`config.mk`:
```
export PLATFORM = ihp-sg13g2
export DESIGN_NAME = decoding_stage
export DESIGN_NICKNAME = d
export VERILOG_FILES = /design/src/rtl/decoding_stage.sv
export SDC_FILE = /design/constraint.sdc
export NUM_CORES = 1
export LEC_CHECK = 0
export BUFFER_PORTS_ARGS = -buffer_cell sg13g2_buf_4
export CAP_MARGIN = 40
export CELL_PAD_IN_SITES_DETAIL_PLACEMENT = 0
export CELL_PAD_IN_SITES_GLOBAL_PLACEMENT = 1
export CORE_ASPECT_RATIO = 2
export CORE_MARGIN = 30
export CORE_UTILIZATION = 31
export DETAILED_ROUTE_END_ITERATION = 16
export PLACE_DENSITY = 0.65
export SLEW_MARGIN = 20
export SYNTH_ARGS = -nofsm -noshare
export SYNTH_HDL_FRONTEND = slang
export SYNTH_SLANG_ARGS = --single-unit
```
`constraint.sdc`:
```
create_clock -name clk -period 8.3 [get_ports clk]
set_input_delay 0.415 -clock clk [delete_from_list [all_inputs] [get_ports clk]]
set_output_delay 0.415 -clock clk [all_outputs]
set_load 0.01 [all_outputs]
```
`src/rtl/decoding_stage.sv`:
```
// Decode/execute stage of the 16-bit pipeline: 8x16 register file with a
// write-back port, two bypassed read ports, one ALU op and a registered result.
module decoding_stage (
  input  logic        clk,
  input  logic        reset,
  input  logic [2:0]  write_addr,
  input  logic [15:0] write_data,
  input  logic [15:0] instruction,
  input  logic        write_en,
  output logic [15:0] result
);

  localparam int DATA_W = 16;
  localparam int REGS   = 8;

  typedef enum logic [4:0] {
    OP_NOP = 5'b00000,
    OP_NOT = 5'b00001,
    OP_INC = 5'b00010,
    OP_DEC = 5'b00011,
    OP_MOV = 5'b00100,
    OP_ADD = 5'b00101,
    OP_SUB = 5'b00110,
    OP_AND = 5'b00111,
    OP_OR  = 5'b01000,
    OP_XOR = 5'b01001,
    OP_SHL = 5'b01100,
    OP_SHR = 5'b01101,
    OP_LDI = 5'b01110
  } opcode_e;

  // Arithmetic is modulo 2^16; shifts are logical with zero fill.
  function automatic logic [DATA_W-1:0] alu(input logic [4:0]        op,
                                            input logic [DATA_W-1:0] a,
                                            input logic [DATA_W-1:0] b,
                                            input logic [4:0]        imm);
    logic [DATA_W-1:0] f;
    f = '0;
    case (op)
      OP_NOT:  f = ~a;
      OP_INC:  f = a + 16'd1;
      OP_DEC:  f = a - 16'd1;
      OP_MOV:  f = a;
      OP_ADD:  f = a + b;
      OP_SUB:  f = a - b;
      OP_AND:  f = a & b;
      OP_OR:   f = a | b;
      OP_XOR:  f = a ^ b;
      OP_SHL:  f = a << imm[3:0];
      OP_SHR:  f = a >> imm[3:0];
      OP_LDI:  f = {11'd0, imm};
      default: f = '0;
    endcase
    return f;
  endfunction

  logic [DATA_W-1:0] regs [REGS];
  logic [4:0]        opcode_p0;
  logic [2:0]        rs1_p0;
  logic [2:0]        rs2_p0;
  logic [4:0]        imm_p0;
  logic [DATA_W-1:0] op_a_p0;
  logic [DATA_W-1:0] op_b_p0;
  logic [DATA_W-1:0] f_p0;
  logic [DATA_W-1:0] result_p1;

  assign opcode_p0 = instruction[15:11];
  assign rs1_p0    = instruction[10:8];
  assign rs2_p0    = instruction[7:5];
  assign imm_p0    = instruction[4:0];

  // Same-cycle write-back is forwarded so the operand never sees a stale value.
  always_comb begin
    op_a_p0 = regs[rs1_p0];
    op_b_p0 = regs[rs2_p0];
    if (write_en && (write_addr == rs1_p0)) op_a_p0 = write_data;
    if (write_en && (write_addr == rs2_p0)) op_b_p0 = write_data;
  end

  assign f_p0 = alu(opcode_p0, op_a_p0, op_b_p0, imm_p0);

  always_ff @(posedge clk or posedge reset) begin
    if (reset) begin
      for (int i = 0; i < REGS; i++) regs[i] <= '0;
    end else if (write_en) begin
      regs[write_addr] <= write_data;
    end
  end

  // ---- stage boundary p0 -> p1 ----
  always_ff @(posedge clk or posedge reset) begin
    if (reset) result_p1 <= '0;
    else       result_p1 <= f_p0;
  end

  assign result = result_p1;

endmodule

```
`ihp-sg13g2_excerpts/config.mk`:
```
# Some lines of ihp-sg13g2/config.mk
# A value set with ?= is a default, which the design's own settings replace.
export DONT_USE_CELLS += \
sg13g2_lgcp_1 \
sg13g2_sighold \
sg13g2_slgcp_1 \
sg13g2_dfrbp_2
export MIN_ROUTING_LAYER    ?= Metal2
export MAX_ROUTING_LAYER    ?= Metal5
```
`ihp-sg13g2_excerpts/tech.lef`:
```
# Some lines of ihp-sg13g2/lef/sg13g2_tech.lef
LAYER Metal1
  TYPE ROUTING ;
  DIRECTION HORIZONTAL ;
  PITCH 0.42 ;
  WIDTH 0.16 ;
END Metal1
LAYER Metal2
  TYPE ROUTING ;
  DIRECTION VERTICAL ;
  PITCH 0.48 ;
  WIDTH 0.20 ;
END Metal2
LAYER Metal3
  TYPE ROUTING ;
  DIRECTION HORIZONTAL ;
  PITCH 0.42 ;
  WIDTH 0.20 ;
END Metal3
LAYER Metal4
  TYPE ROUTING ;
  DIRECTION VERTICAL ;
  PITCH 0.48 ;
  WIDTH 0.20 ;
END Metal4
LAYER Metal5
  TYPE ROUTING ;
  DIRECTION HORIZONTAL ;
  PITCH 0.42 ;
  WIDTH 0.20 ;
END Metal5
# Some lines of ihp-sg13g2/lef/sg13g2_stdcell.lef
SITE CoreSite
  CLASS CORE ;
  SIZE 0.48 BY 3.78 ;
END CoreSite
```
`ihp-sg13g2_excerpts/setRC.tcl`:
```
# Some lines of ihp-sg13g2/setRC.tcl
# Resistance in kohm and capacitance in pF, per um of wire. Final timing uses extracted values instead.
set_layer_rc -layer Metal2 -resistance 2.53519E-03 -capacitance 1.69121E-04
set_layer_rc -layer Metal3 -resistance 1.54329E-03 -capacitance 1.82832E-04
set_layer_rc -layer Metal4 -resistance 6.31424E-04 -capacitance 1.66454E-04
set_layer_rc -layer Metal5 -resistance 6.84051E-04 -capacitance 8.57431E-05
set_wire_rc -signal -resistance 2.07259E-03 -capacitance 1.73072E-04
set_wire_rc -clock -resistance 2.48603E-03 -capacitance 1.44812E-04
```
`ihp-sg13g2_excerpts/cells.lib`:
```
/* Excerpt of the cell library that the flow read, with its values unchanged. It holds, for a
   selection of cell families, the type with the most instances after synthesis of run 1. It also
   covers part of the worst setup path after layout of run 1. Delay tables are given for some arcs
   of that path. Other cells, attributes and tables are omitted. */
/* ihp-sg13g2/lib/sg13g2_stdcell_typ_1p20V_25C.lib */
library (sg13g2_stdcell_typ_1p20V_25C) {
  delay_model : table_lookup;
  capacitive_load_unit (1,pf);
  leakage_power_unit : "1pW";
  time_unit : "1ns";
  voltage_unit : "1V";
  nom_temperature : 25;
  nom_voltage : 1.2;
  operating_conditions (sg13g2_stdcell_typ_1p20V_25C) {
    process : 1;
    temperature : 25;
    voltage : 1.2;
  }
  lu_table_template (TIMING_DELAY_7x7ds1) {
    variable_1 : input_net_transition;
    variable_2 : total_output_net_capacitance;
  }
  cell (sg13g2_dfrbpq_1) {
    area : 48.9888;
    cell_leakage_power : 510.516;
    pin (Q) {
      direction : "output";
      function : "IQ";
    }
    pin (CLK) {
      direction : "input";
      capacitance : 0.00276968;
    }
    pin (D) {
      direction : "input";
      capacitance : 0.00141962;
    }
    pin (RESET_B) {
      direction : "input";
      capacitance : 0.00508666;
    }
    ff (IQ,IQN) {
      clear : "RESET_B'";
      clocked_on : "CLK";
      next_state : "D";
    }
  }
  cell (sg13g2_mux2_1) {
    area : 18.144;
    cell_leakage_power : 246.339;
    pin (X) {
      direction : "output";
      function : "(!S*A0)+(S*A1)";
    }
    pin (A0) {
      direction : "input";
      capacitance : 0.00278055;
    }
    pin (A1) {
      direction : "input";
      capacitance : 0.00288461;
    }
    pin (S) {
      direction : "input";
      capacitance : 0.00505031;
    }
  }
  cell (sg13g2_nand3_1) {
    area : 9.072;
    pin (Y) {
      direction : "output";
      function : "!(A*B*C)";
      timing () {
        related_pin : "A";
        timing_sense : negative_unate;
        timing_type : combinational;
        cell_fall (TIMING_DELAY_7x7ds1) {
          index_1 ("0.0186, 0.0966, 0.174, 0.3294, 0.6408, 1.263, 2.5074");
          index_2 ("0.001, 0.0234, 0.039, 0.0648, 0.108, 0.18, 0.3");
          values ( \
            "0.0439296, 0.180243, 0.273306, 0.426913, 0.684112, 1.11264, 1.82685", \
            "0.0694206, 0.217081, 0.310674, 0.464647, 0.722055, 1.15111, 1.86538", \
            "0.0856332, 0.252329, 0.347774, 0.502035, 0.759518, 1.18809, 1.90242", \
            "0.108146, 0.311207, 0.416124, 0.575859, 0.834069, 1.2623, 1.97746", \
            "0.140848, 0.401689, 0.527262, 0.708536, 0.98259, 1.41476, 2.12781", \
            "0.187646, 0.531913, 0.692326, 0.915855, 1.23504, 1.70455, 2.43509", \
            "0.254861, 0.712685, 0.926169, 1.21319, 1.61689, 2.17871, 2.99382" \
          );
        }
      }
    }
    pin (A) {
      direction : "input";
      capacitance : 0.00287977;
    }
    pin (B) {
      direction : "input";
      capacitance : 0.00300949;
    }
    pin (C) {
      direction : "input";
      capacitance : 0.00297917;
    }
  }
  cell (sg13g2_o21ai_1) {
    area : 9.072;
    cell_leakage_power : 126.64;
    pin (Y) {
      direction : "output";
      function : "!((A1+A2)*B1)";
      timing () {
        related_pin : "A2";
        timing_sense : negative_unate;
        timing_type : combinational;
        cell_rise (TIMING_DELAY_7x7ds1) {
          index_1 ("0.0186, 0.0966, 0.174, 0.3294, 0.6408, 1.263, 2.5074");
          index_2 ("0.001, 0.0234, 0.039, 0.0648, 0.108, 0.18, 0.3");
          values ( \
            "0.0584838, 0.216364, 0.323736, 0.501108, 0.797254, 1.29094, 2.11355", \
            "0.0878974, 0.251992, 0.359716, 0.537206, 0.834034, 1.32767, 2.1505", \
            "0.108542, 0.286795, 0.394957, 0.572486, 0.869307, 1.3633, 2.186", \
            "0.138326, 0.351492, 0.466028, 0.646014, 0.942668, 1.43697, 2.25916", \
            "0.182284, 0.454787, 0.590403, 0.787454, 1.09313, 1.58775, 2.4096", \
            "0.246029, 0.602823, 0.773941, 1.01491, 1.36082, 1.8818, 2.7062", \
            "0.341258, 0.812032, 1.03885, 1.34698, 1.78162, 2.39048, 3.28783" \
          );
        }
      }
    }
    pin (A1) {
      direction : "input";
      capacitance : 0.00337155;
    }
    pin (A2) {
      direction : "input";
      capacitance : 0.0033406;
    }
    pin (B1) {
      direction : "input";
      capacitance : 0.00320963;
    }
  }
  cell (sg13g2_or3_1) {
    area : 12.7008;
    pin (X) {
      direction : "output";
      function : "(A+B+C)";
      timing () {
        related_pin : "B";
        timing_sense : positive_unate;
        timing_type : combinational;
        cell_fall (TIMING_DELAY_7x7ds1) {
          index_1 ("0.0186, 0.0966, 0.174, 0.3294, 0.6408, 1.263, 2.5074");
          index_2 ("0.001, 0.0234, 0.039, 0.0648, 0.108, 0.18, 0.3");
          values ( \
            "0.128107, 0.203094, 0.240933, 0.300179, 0.396809, 0.556906, 0.823261", \
            "0.156272, 0.231527, 0.269774, 0.328907, 0.425563, 0.585704, 0.852069", \
            "0.177169, 0.254006, 0.292505, 0.351961, 0.448708, 0.608977, 0.87564", \
            "0.209146, 0.28931, 0.328312, 0.388304, 0.485781, 0.645965, 0.91237", \
            "0.253286, 0.340232, 0.380473, 0.440705, 0.538595, 0.699444, 0.966367", \
            "0.31122, 0.411361, 0.453286, 0.516435, 0.613602, 0.774322, 1.04102", \
            "0.38955, 0.50993, 0.557556, 0.623937, 0.725409, 0.886033, 1.15326" \
          );
        }
      }
    }
    pin (A) {
      direction : "input";
      capacitance : 0.00259423;
    }
    pin (B) {
      direction : "input";
      capacitance : 0.00252763;
    }
    pin (C) {
      direction : "input";
      capacitance : 0.00240308;
    }
  }
}
```
# After elaboration in Yosys (flattened, before gate mapping)

Cells that the tools add are included.

Add/subtract/negate cells: 4
$mul: 0
Divide/modulo/power cells: 0
Magnitude comparators: 4
Equal/unequal tests: 14
Shift-type cells: 2
Multiplexer cells: 12
Bitwise gates (word level): 7
Reductions and logical operators: 3

Operator list:

| operator              | number |
|---|---|
| $pmux 16 s12          | 1 |
| $bwmux 128            | 1 |
| $mux 16               | 7 |
| $bmux 16 s3           | 2 |
| $demux 16 s3          | 1 |
| $eq 5x4->1 const B    | 5 |
| $eq 5x3->1 const B    | 4 |
| $add 16x1->16 const B | 1 |
| $add 16x16->16        | 1 |
| $and 16x16->16        | 1 |
| $not 16->16           | 1 |
| $or 16x16->16         | 1 |
| $shl 16x4->16         | 1 |
| $shr 16x4->16         | 1 |
| $sub 16x1->16 const B | 1 |
| $sub 16x16->16        | 1 |
| $xor 16x16->16        | 1 |
| $ge 4x4->1 const B    | 3 |
| $not 3->4             | 3 |
| $eq 5x2->1 const B    | 2 |
| $eq 3x3->1            | 2 |
| $eq 5x1->1 const B    | 1 |
| $lt 4x1->1 const B    | 1 |
| $logic_and 1x1->1     | 3 |

Bits in registers: 144
Bits in latches: 0
Memory bits (writable): 0
Bits in read-only memories: 0
Memories kept: 0

# Depth between registers and ports, before layout

Gate-level depths: netlist of run 1.

Word-level depth: 7
Mapped depth: 21

# Least setup slack after synthesis of run 1

No wires, ideal clock.

Path type: input -> register
From: in instruction[7]
To: reg result_p1[14], in the netlist result[14]
Arrival: 2.795 ns
Path slack: 5.375 ns
Stages: 20
Buffers on the path: 6
Cells stage by stage: buf_16 -> buf_8 -> buf_8 -> mux4_1 -> mux2_1 -> mux2_1 -> buf_1 -> nor3_1 -> nand3_1 -> or3_1 -> buf_1 -> or2_1 -> buf_1 -> o21ai_1 -> nor2b_1 -> o21ai_1 -> xor2_1 -> mux2_1 -> a221oi_1 -> nand3_1

Longest elaborated chain between the ends: 7

RTL lines:

| what                                        | RTL line | source |
|---|---|---|
| from (decl)                                 | 8        | `input logic [15:0] instruction,` |
| $not 3->4 (not written as such)             | 75       | `op_b_p0 = regs[rs2_p0];` |
| $bmux 16 s3                                 | 75       |  |
| $mux 16 (not written as such) (2 in series) | 75       |  |
| $mux 16 *                                   | 77       | `if (write_en && (write_addr == rs2_p0)) op_b_p0 = write_data;` |
| $sub 16x16->16 (tied with other cells)      | 45       | `OP_SUB: f = a - b;` |
| $pmux 16 s12 *                              | 39       | `case (op)` |
| net f_p0[14]                                | 64       | `logic [DATA_W-1:0] f_p0;` |
| to (signal assigned)                        | 93       | `else result_p1 <= f_p0;` |
| to (decl)                                   | 65       | `logic [DATA_W-1:0] result_p1;` |

The timed path passes the listed nets; every way through them passes the cells marked *. The select of a mux whose other input is x is not followed.
A chain may end at the register's enable or synchronous reset.

# Worst setup path after layout of run 1

Same ends and word-level chain as after synthesis.

# The excerpt's cells in the synthesized netlist of run 1

Cells by type:

| cell             | number | area (µm²) |
|---|---|---|
| mux2_1           | 180    | 3265.9 |
| dfrbpq_1         | 144    | 7054.4 |
| o21ai_1          | 106    | 961.6 |
| nand3_1          | 34     | 308.4 |
| or3_1            | 2      | 25.4 |
| other types (33) | 714    | 8699.7 |
| all cells        | 1180   | 20315.5 |

# Slew, load and delay along the final worst setup path of run 1

Loads are pin plus wire capacitance. Wire resistance can move a delay away from a plain table lookup.

Path type: input -> register
Input arrival: 0.4150 ns

Arcs:

| cell     | arc     | edge in and out | input wire delay (ns) | input slew (ns) | load (pF) | arc delay (ns) |
|---|---|---|---|---|---|---|
| buf_4    | A to X  | rise to rise    | 0.0001                | 0.0002          | 0.0913    | 0.1328 |
| buf_1    | A to X  | rise to rise    | 0.0032                | 0.1056          | 0.0908    | 0.3384 |
| buf_1    | A to X  | rise to rise    | 0.0028                | 0.3723          | 0.0946    | 0.4048 |
| buf_1    | A to X  | rise to rise    | 0.0034                | 0.3879          | 0.0636    | 0.3225 |
| buf_1    | A to X  | rise to rise    | 0.0012                | 0.2637          | 0.0742    | 0.3292 |
| mux4_1   | S0 to X | rise to fall    | 0.0010                | 0.3058          | 0.0050    | 0.3058 |
| mux2_1   | A1 to X | fall to fall    | 0.0000                | 0.0487          | 0.0053    | 0.1235 |
| mux2_1   | A1 to X | fall to fall    | 0.0000                | 0.0410          | 0.0273    | 0.1903 |
| nor3_1   | C to Y  | fall to rise    | 0.0002                | 0.1018          | 0.0038    | 0.1069 |
| nand3_1  | C to Y  | rise to fall    | 0.0000                | 0.0971          | 0.0153    | 0.1731 |
| or3_1    | B to X  | fall to fall    | 0.0002                | 0.1768          | 0.0149    | 0.2253 |
| or2_1    | A to X  | fall to fall    | 0.0001                | 0.0730          | 0.0153    | 0.1549 |
| o21ai_1  | A2 to Y | fall to rise    | 0.0001                | 0.0677          | 0.0044    | 0.1013 |
| nor2b_1  | A to Y  | rise to fall    | 0.0000                | 0.0872          | 0.0036    | 0.0491 |
| o21ai_1  | A1 to Y | fall to rise    | 0.0000                | 0.0319          | 0.0175    | 0.1875 |
| xor2_1   | B to X  | rise to rise    | 0.0002                | 0.2040          | 0.0099    | 0.1854 |
| mux2_1   | S to X  | rise to fall    | 0.0001                | 0.1429          | 0.0051    | 0.1967 |
| a221oi_1 | A2 to Y | fall to rise    | 0.0000                | 0.0410          | 0.0066    | 0.1772 |
| nand3_1  | A to Y  | rise to fall    | 0.0001                | 0.1487          | 0.0024    | 0.0904 |

Arrival: 4.2230 ns
Data required time: 8.4618 ns
Path slack: 4.2388 ns

==> results of run 1 <==
-- power groups by stage --
stage / sequential [µW] / clock (µW) / combinational [µW]
floorplan: 1190 / 0 / 457
global placement: 1200 / 0 / 597
detailed placement: 1210 / 0 / 601
CTS: 1200 / 1190 / 605
global route: 1210 / 1220 / 659
finish: 1200 / 1180 / 602
-- placed cells by master (no fill, tap or decap), types with 14 or more instances in the layout --
cell,n
and2_1,22
nand2_1,105
inv_1,38
o21ai_1,106
a221oi_1,19
buf_1,131
dfrbpq_1,144
mux2_1,180
buf_16,49
nand4_1,14
nor2b_1,29
a21oi_1,91
mux4_1,64
nor2_1,68
nand3_1,34
nand2b_1,18
xnor2_1,28
xor2_1,14
nor3_1,23
buf_4,53
a21o_1,15
-- cells in the mapped netlist (all sizes together), types with 24 or more instances --
cell and count:
nor3 24, mux4 64, dfrbpq 144, nor2b 30, mux2 184, nor2 68, nand2 105, o21ai 106
inv 24, nand3 34, buf 131, a21oi 92, xnor2 28
-- registers in the layout (all words and copies together), names as in the netlist --
signal / flops
regs: 128
result: 16
-- kinds of logic (layout without fill, tap and decap cells) --
logic type,count (synthesis),after routing
compound gates,241,241
xor+xnor,42,42
buf+inv,155,273
simple gates,350,350
mux,248,248
flops,144,144
-- worst max-delay path: cells and delay by family --
family	cells	cell delay [ps]
compound gates	3	470
simple gates	6	800
buf+inv	5	1520
mux	4	820
xor+xnor	1	190
-- worst min path at each step --
stage | startpoint | endpoint | slack (ps) | cells after the start
3_5_place_dp | regs[5] | regs[5] | 290 | 2
5_1_grt | write_data[5] | regs[37] | 310 | 2
2_1_floorplan | regs[53] | regs[53] | 270 | 2
3_3_place_gp | regs[101] | regs[101] | 290 | 2
4_1_cts | regs[5] | regs[5] | 300 | 2
6_report | regs[85] | regs[85] | 300 | 2
-- routing by layer --
metal	GRT usage (%)	up-vias	share of wire, %
Metal1	-	4636	-
Metal2	20.05	4713	57
Metal3	7.722	473	33
Metal4	0.5245	6	9.2
Metal5	0	-	0.056
-- final cells by class --
| cell class | instances | share of cell area, % |
|---|---|---|
| Clock buffer | 49 | 9.662 |
| Inverter | 24 | 0.5995 |
| Multi-Input combinational cell | 881 | 51.21 |
| Clock inverter | 16 | 0.3786 |
| Timing Repair Buffer | 184 | 7.478 |
| Sequential cell | 144 | 30.67 |
-- stage by stage --
stage / area, µm² / setup WS, ps / util, %
3_5_place_dp: 20690 / 3956 / 31.93
4_1_cts: 23000 / 4310 / 35.49
2_1_floorplan: 20320 / 5221 / -
5_1_grt: 23000 / 4012 / 35.49
6_report: 23000 / 4239 / 35.49
3_3_place_gp: 20690 / 3942 / 31.93
==> results.cfg, run 1 <==
[outcome]
outcome = finished, violations left
violations = max-fanout violations

[final_layout]
area_delta_synth_final_pct = 13.23
fin_nets = 1322
diodes = 0
stdcell_count = 1298
drive_above_1_share_pct = 8.706
multi_input_area_um2 = 11780
seqCellArea_um2 = 7054
fillCellCount = 4130

[setup_path]
crit_slowest_cell = buf_1
endpoint_kind = flip-flop
worst-setup-path-type = in2reg
slowest_delay_ps = 400
reg2reg_slack_ps = 5200
critPathCapture = result[14]
r2r_end = result[15]
timing.rr.start = regs[33]
start_kind = input pin
cp_data_arrival_time_ps = 4220
crit_top_cell = buf_1
crit_chain = buf_4 > buf_1 > buf_1 > buf_1 > buf_1 > mux4_1 > mux2_1 > mux2_1 > nor3_1 > nand3_1 > or3_1 > or2_1 > o21ai_1 > nor2b_1 > o21ai_1 > xor2_1 > mux2_1 > a221oi_1 > nand3_1
crit_path_max_fanout = 8
worstPathRequired_ps = 8460
r2r_cells = 15
cp-startpoint = instruction[7]

[clocking]
cts_buffer_depth = 3
htreeDepth = 5
numCtsBuffers = 49
postCtsSetupBuffers = 0
root_buffer = buf_16
cts_resized = 0
cts_tree = built
insertion_delay_ps = 290
cts_sinks = 144
clk_pin_slew_ps = 20
hold_buffers = 0

[floorplanning]
num_rows = 95
dieArea_um2 = 101700
ios = 54
tapcell.inserted = 0
start_util_pct = 31.35
chipWidth_um = 241.0
die_h_um = 422.0
core_um2 = 64810

[placement]
dp.cells = 1233
routabilityCongestion = 0.4872
port_buffers = 53
dp_hpwl_um = 41450

[timing]
fmax_mhz = 246.2
fin_crit_sh_pct = 48.93
period_needed_ps = 4061
setup_viol = 0
hold_slack_ps = 299.6
drv_slew = 0
maxSlewHeadroom_pct = 69.68
tns_ps = 0
drv_fanout = 1
finalHoldViolCount = 0
final.setup_skew_ps = 8.379
worst_pin_slew_ps = 760.2
rsz0062_at_grt = false

[routing]
wirelength_metal2_um = 29570
route.metal4.wl_um = 4720
vias = 9828
drt_iter0_markers = 819
first_pass_iters = 5
route.metal3.wl_um = 17250
drt-total-wl_um = 51570
ant_nets = 0
routedWlPerCell_um = 39.73
drcViolationCount = 0
viasPerCell = 7.572

[logic_synthesis]
syn_inst = 1180
synth_xor_area_share_pct = 3.001
synth_area_um2 = 20320
synth_cell_types = 38
synthTopCellsByArea = dfrbpq_1, mux2_1, mux4_1
synth_top_area_cell = dfrbpq_1
ys.flop_type = dfrbpq_1
synth-simple-area-share_pct = 14.87
synth_nets = 1218
ys_seq_elements = 144
yosysWarnings = 1
yosys.area.top_type_share_pct = 34.72
synth_compound_area_share_pct = 11.64
synth_comb_area_leader = multiplexers
avgSynthCellArea_um2 = 17.22
synth_seq_area_share_pct = 34.72
synth.mux.area_fraction_pct = 28.47

[power]
power.leakage_uw = 2.765
pwr-share-seq_pct = 40.2
vdd_ir_drop_max_mv = 2.237
switching_share_pct = 23.26
p_int_uw = 2287
power_frac_clock_pct = 39.6
switchingPower_uw = 694.2
power_frac_comb_pct = 20.2
p_per_area_nw_per_um2 = 129.7
p_total_uw = 2984

[global_route]
grt_pass1_vias = 9393
overflow = 0
grt_first_pass_wirelength_um = 75550
antenna_found_initial = 0
grt_start_max_net_pins = 17
grt_usage_pct = 6.719

[run]
maxCapViolations = 0

[min_path]
hold_path_class = reg2reg
Note: power is estimated with default switching activity, not from simulation.
==> run 2: changes to the inputs <==
Settings changed: ABC_AREA from default to 1, PLACE_DENSITY 0.65 to 0.68.
Clock period 8.3 ns to 3.92 ns, I/O delays scaled along.
==> run 2 against run 1 <==
Effect of this change: the run still ends with max-fanout violations unresolved; critical path depth rose by 7; cell area up 0.35%; area after synthesis shrank 2.1%; sequential power grew 100%; clock skew increased by 0.86 ps; sequential cell count unchanged; synthesized cell count up 39%; clock power grew 110%; critical endpoint is now result[15]; largest power group is now clock; highest routed layer unchanged.
==> results.cfg, run 2 <==
[global_route]
antenna_found_initial = 0
grt_usage_pct = 7.721
grt_start_max_net_pins = 17
overflow = 0
grt_pass1_vias = 11420
grt_first_pass_wirelength_um = 86700

[routing]
ant_nets = 0
wirelength_metal2_um = 32350
first_pass_iters = 5
routedWlPerCell_um = 32.36
drt-total-wl_um = 58970
route.metal3.wl_um = 21070
drcViolationCount = 0
viasPerCell = 6.823
drt_iter0_markers = 1120
route.metal4.wl_um = 5545
vias = 12430

[timing]
drv_slew = 0
rsz0062_at_grt = false
period_needed_ps = 2981
tns_ps = 0
final.setup_skew_ps = 9.236
hold_slack_ps = 105.7
worst_pin_slew_ps = 651.7
maxSlewHeadroom_pct = 74.01
setup_viol = 0
fin_crit_sh_pct = 76.05
fmax_mhz = 335.4
worst_slack_ps = 938.7
drv_fanout = 1
finalHoldViolCount = 0

[min_path]
min_to = regs[2]
hold_path_class = in2reg
hold-path-cell-count = 3
min_from = write_data[2]

[logic_synthesis]
synthTopCellsByArea = dfrbpq_1, o21ai_1, nand2_1
avgSynthCellArea_um2 = 12.10
synth_xor_area_share_pct = 0.5109
synth_comb_area_leader = simple AND/OR/NAND/NOR gates
ys_seq_elements = 144
synth.mux.area_fraction_pct = 0.1825
syn_inst = 1643
synth_compound_area_share_pct = 23.60
yosysMostFrequentCell = nand2_1
synth_seq_area_share_pct = 35.47
ys.flop_type = dfrbpq_1
yosysWarnings = 1
synth-simple-area-share_pct = 30.14
yosys.area.top_type_share_pct = 35.47
synth_area_um2 = 19890
synth_nets = 1681
synth_top_area_cell = dfrbpq_1
synth_common_cells = nand2_1, o21ai_1, a21oi_1, nand3_1, dfrbpq_1
synth_cell_types = 35

[run]
maxCapViolations = 0

[floorplanning]
core_um2 = 63450
chipWidth_um = 239.1
tapcell.inserted = 0
start_util_pct = 31.35
num_rows = 94
ios = 54
die_h_um = 418.2
dieArea_um2 = 99990

[final_layout]
layout_commonest_cell = nand2_1
largest_reg_flops = 128
diodes = 0
final_cell_mix = nand2_1, o21ai_1, a21oi_1
drive_above_1_share_pct = 9.660
largest-register = regs
area_delta_synth_final_pct = 16.08
fin_nets = 1846
final_area_um2 = 23080

[setup_path]
crit_path_max_fanout = 8
cp_data_arrival_time_ps = 3160
timing.rr.start = regs[17]
r2r_end = result[14]
r2r_cells = 26
start_kind = input pin
worst-setup-path-type = in2reg
cp-startpoint = instruction[10]
endpoint_kind = flip-flop
reg2reg_slack_ps = 1230
worstPathRequired_ps = 4100

[placement]
routabilityCongestion = 0.5236
port_buffers = 53
dp_hpwl_um = 47740
dpl_cell_area_um2 = 20770
preCtsSetupSlack_ps = 667.7

[clocking]
postCtsSetupBuffers = 0
hold_buffers = 0
htreeDepth = 5
clk_pin_slew_ps = 20
insertion_delay_ps = 300
cts_sinks = 144
cts_buffer_depth = 3
cts_resized = 0
root_buffer = buf_16
cts_tree = built
numCtsBuffers = 49

[outcome]
violations = max-fanout violations
outcome = finished, violations left

[power]
vdd_ir_drop_max_mv = 12.21
power.leakage_uw = 2.625
p_per_area_nw_per_um2 = 254.8
p_total_uw = 5882
==> run 2: changes by cell type in the layout (fill, tap and decap cells not counted), moves of 14 or more <==
cell      before  now
nor2_1        68   84
o21ai_1      106  302
inv_1         38  152
nand3_1       34  180
mux2_1       180    2
mux4_1        64    0
a21oi_1       91  186
nor3_1        23    6
nand2b_1      18   32
a21o_1        15    1
nand2_1      105  307
nand2_2        0   37
buf_1        131  173
xnor2_1       28    3
==> run 2: critical path, cell delays in order <==
cell and delay [ps]:
buf_4 80, buf_1 160, buf_1 220, buf_1 210, buf_1 190, buf_1 190, buf_1 190, a21oi_1 100
o21ai_1 50, nand3_1 110, nand3_1 120, nand2_1 190, nand2_2 80, nor2b_2 120, nand3_1 130, nand2_2 60
nand3_1 140, nand2_2 60, nand3_1 110, nand2_1 80, nand3_1 120, nand2_2 60, nand2_2 40, nand2_1 30
nand3_1 70, nand2_1 40
==> run 2: per-layer routing <==
metal   share of wire (%)  GRT usage (%)
Metal2                 55          21.70
Metal3                 36          9.646
Metal4                9.4         0.9438
Metal5             0.0068              0
==> run 2: power breakdown <==
| group | total (µW) | switching (µW) | internal [µW] |
|---|---|---|---|
| Clock | 2510 | 683 | 1820 |
| Sequential | 2450 | 117 | 2340 |
| Combinational | 921 | 595 | 326 |
==> run 2: kinds of logic after synthesis <==
group,after synthesis
and+or+nand+nor,719
AOI/OAI and AO/OA,509
xor gates and xnor gates,7
DFF,144
muxes,2
buffers and inverters,262
==> run 2: worst max-delay path by stage <==
stage                  to  slack (ps)  cells after the start
3_3_place_gp   result[15]         720                     26
6_report       result[15]         940                     26
5_1_grt        result[14]         710                     33
4_1_cts        result[15]        1030                     26
2_1_floorplan     regs[0]        1060                      1
3_5_place_dp   result[15]         670                     26
==> run 2: final cells by class <==
type	count	area [µm²]
multi-input combinational	1237	10830
sequential	144	7054
inverter	149	860.0
clock buffer	49	2223
fill	4278	40360
timing repair buffer	227	2034
clock inverter	16	87.09
==> run 2: through the flow <==
step           std cells  util, %
2_1_floorplan       1643        -
3_3_place_gp        1757    32.74
3_5_place_dp        1757    32.74
4_1_cts             1822    36.38
5_1_grt             1822    36.38
6_report            1822    36.38
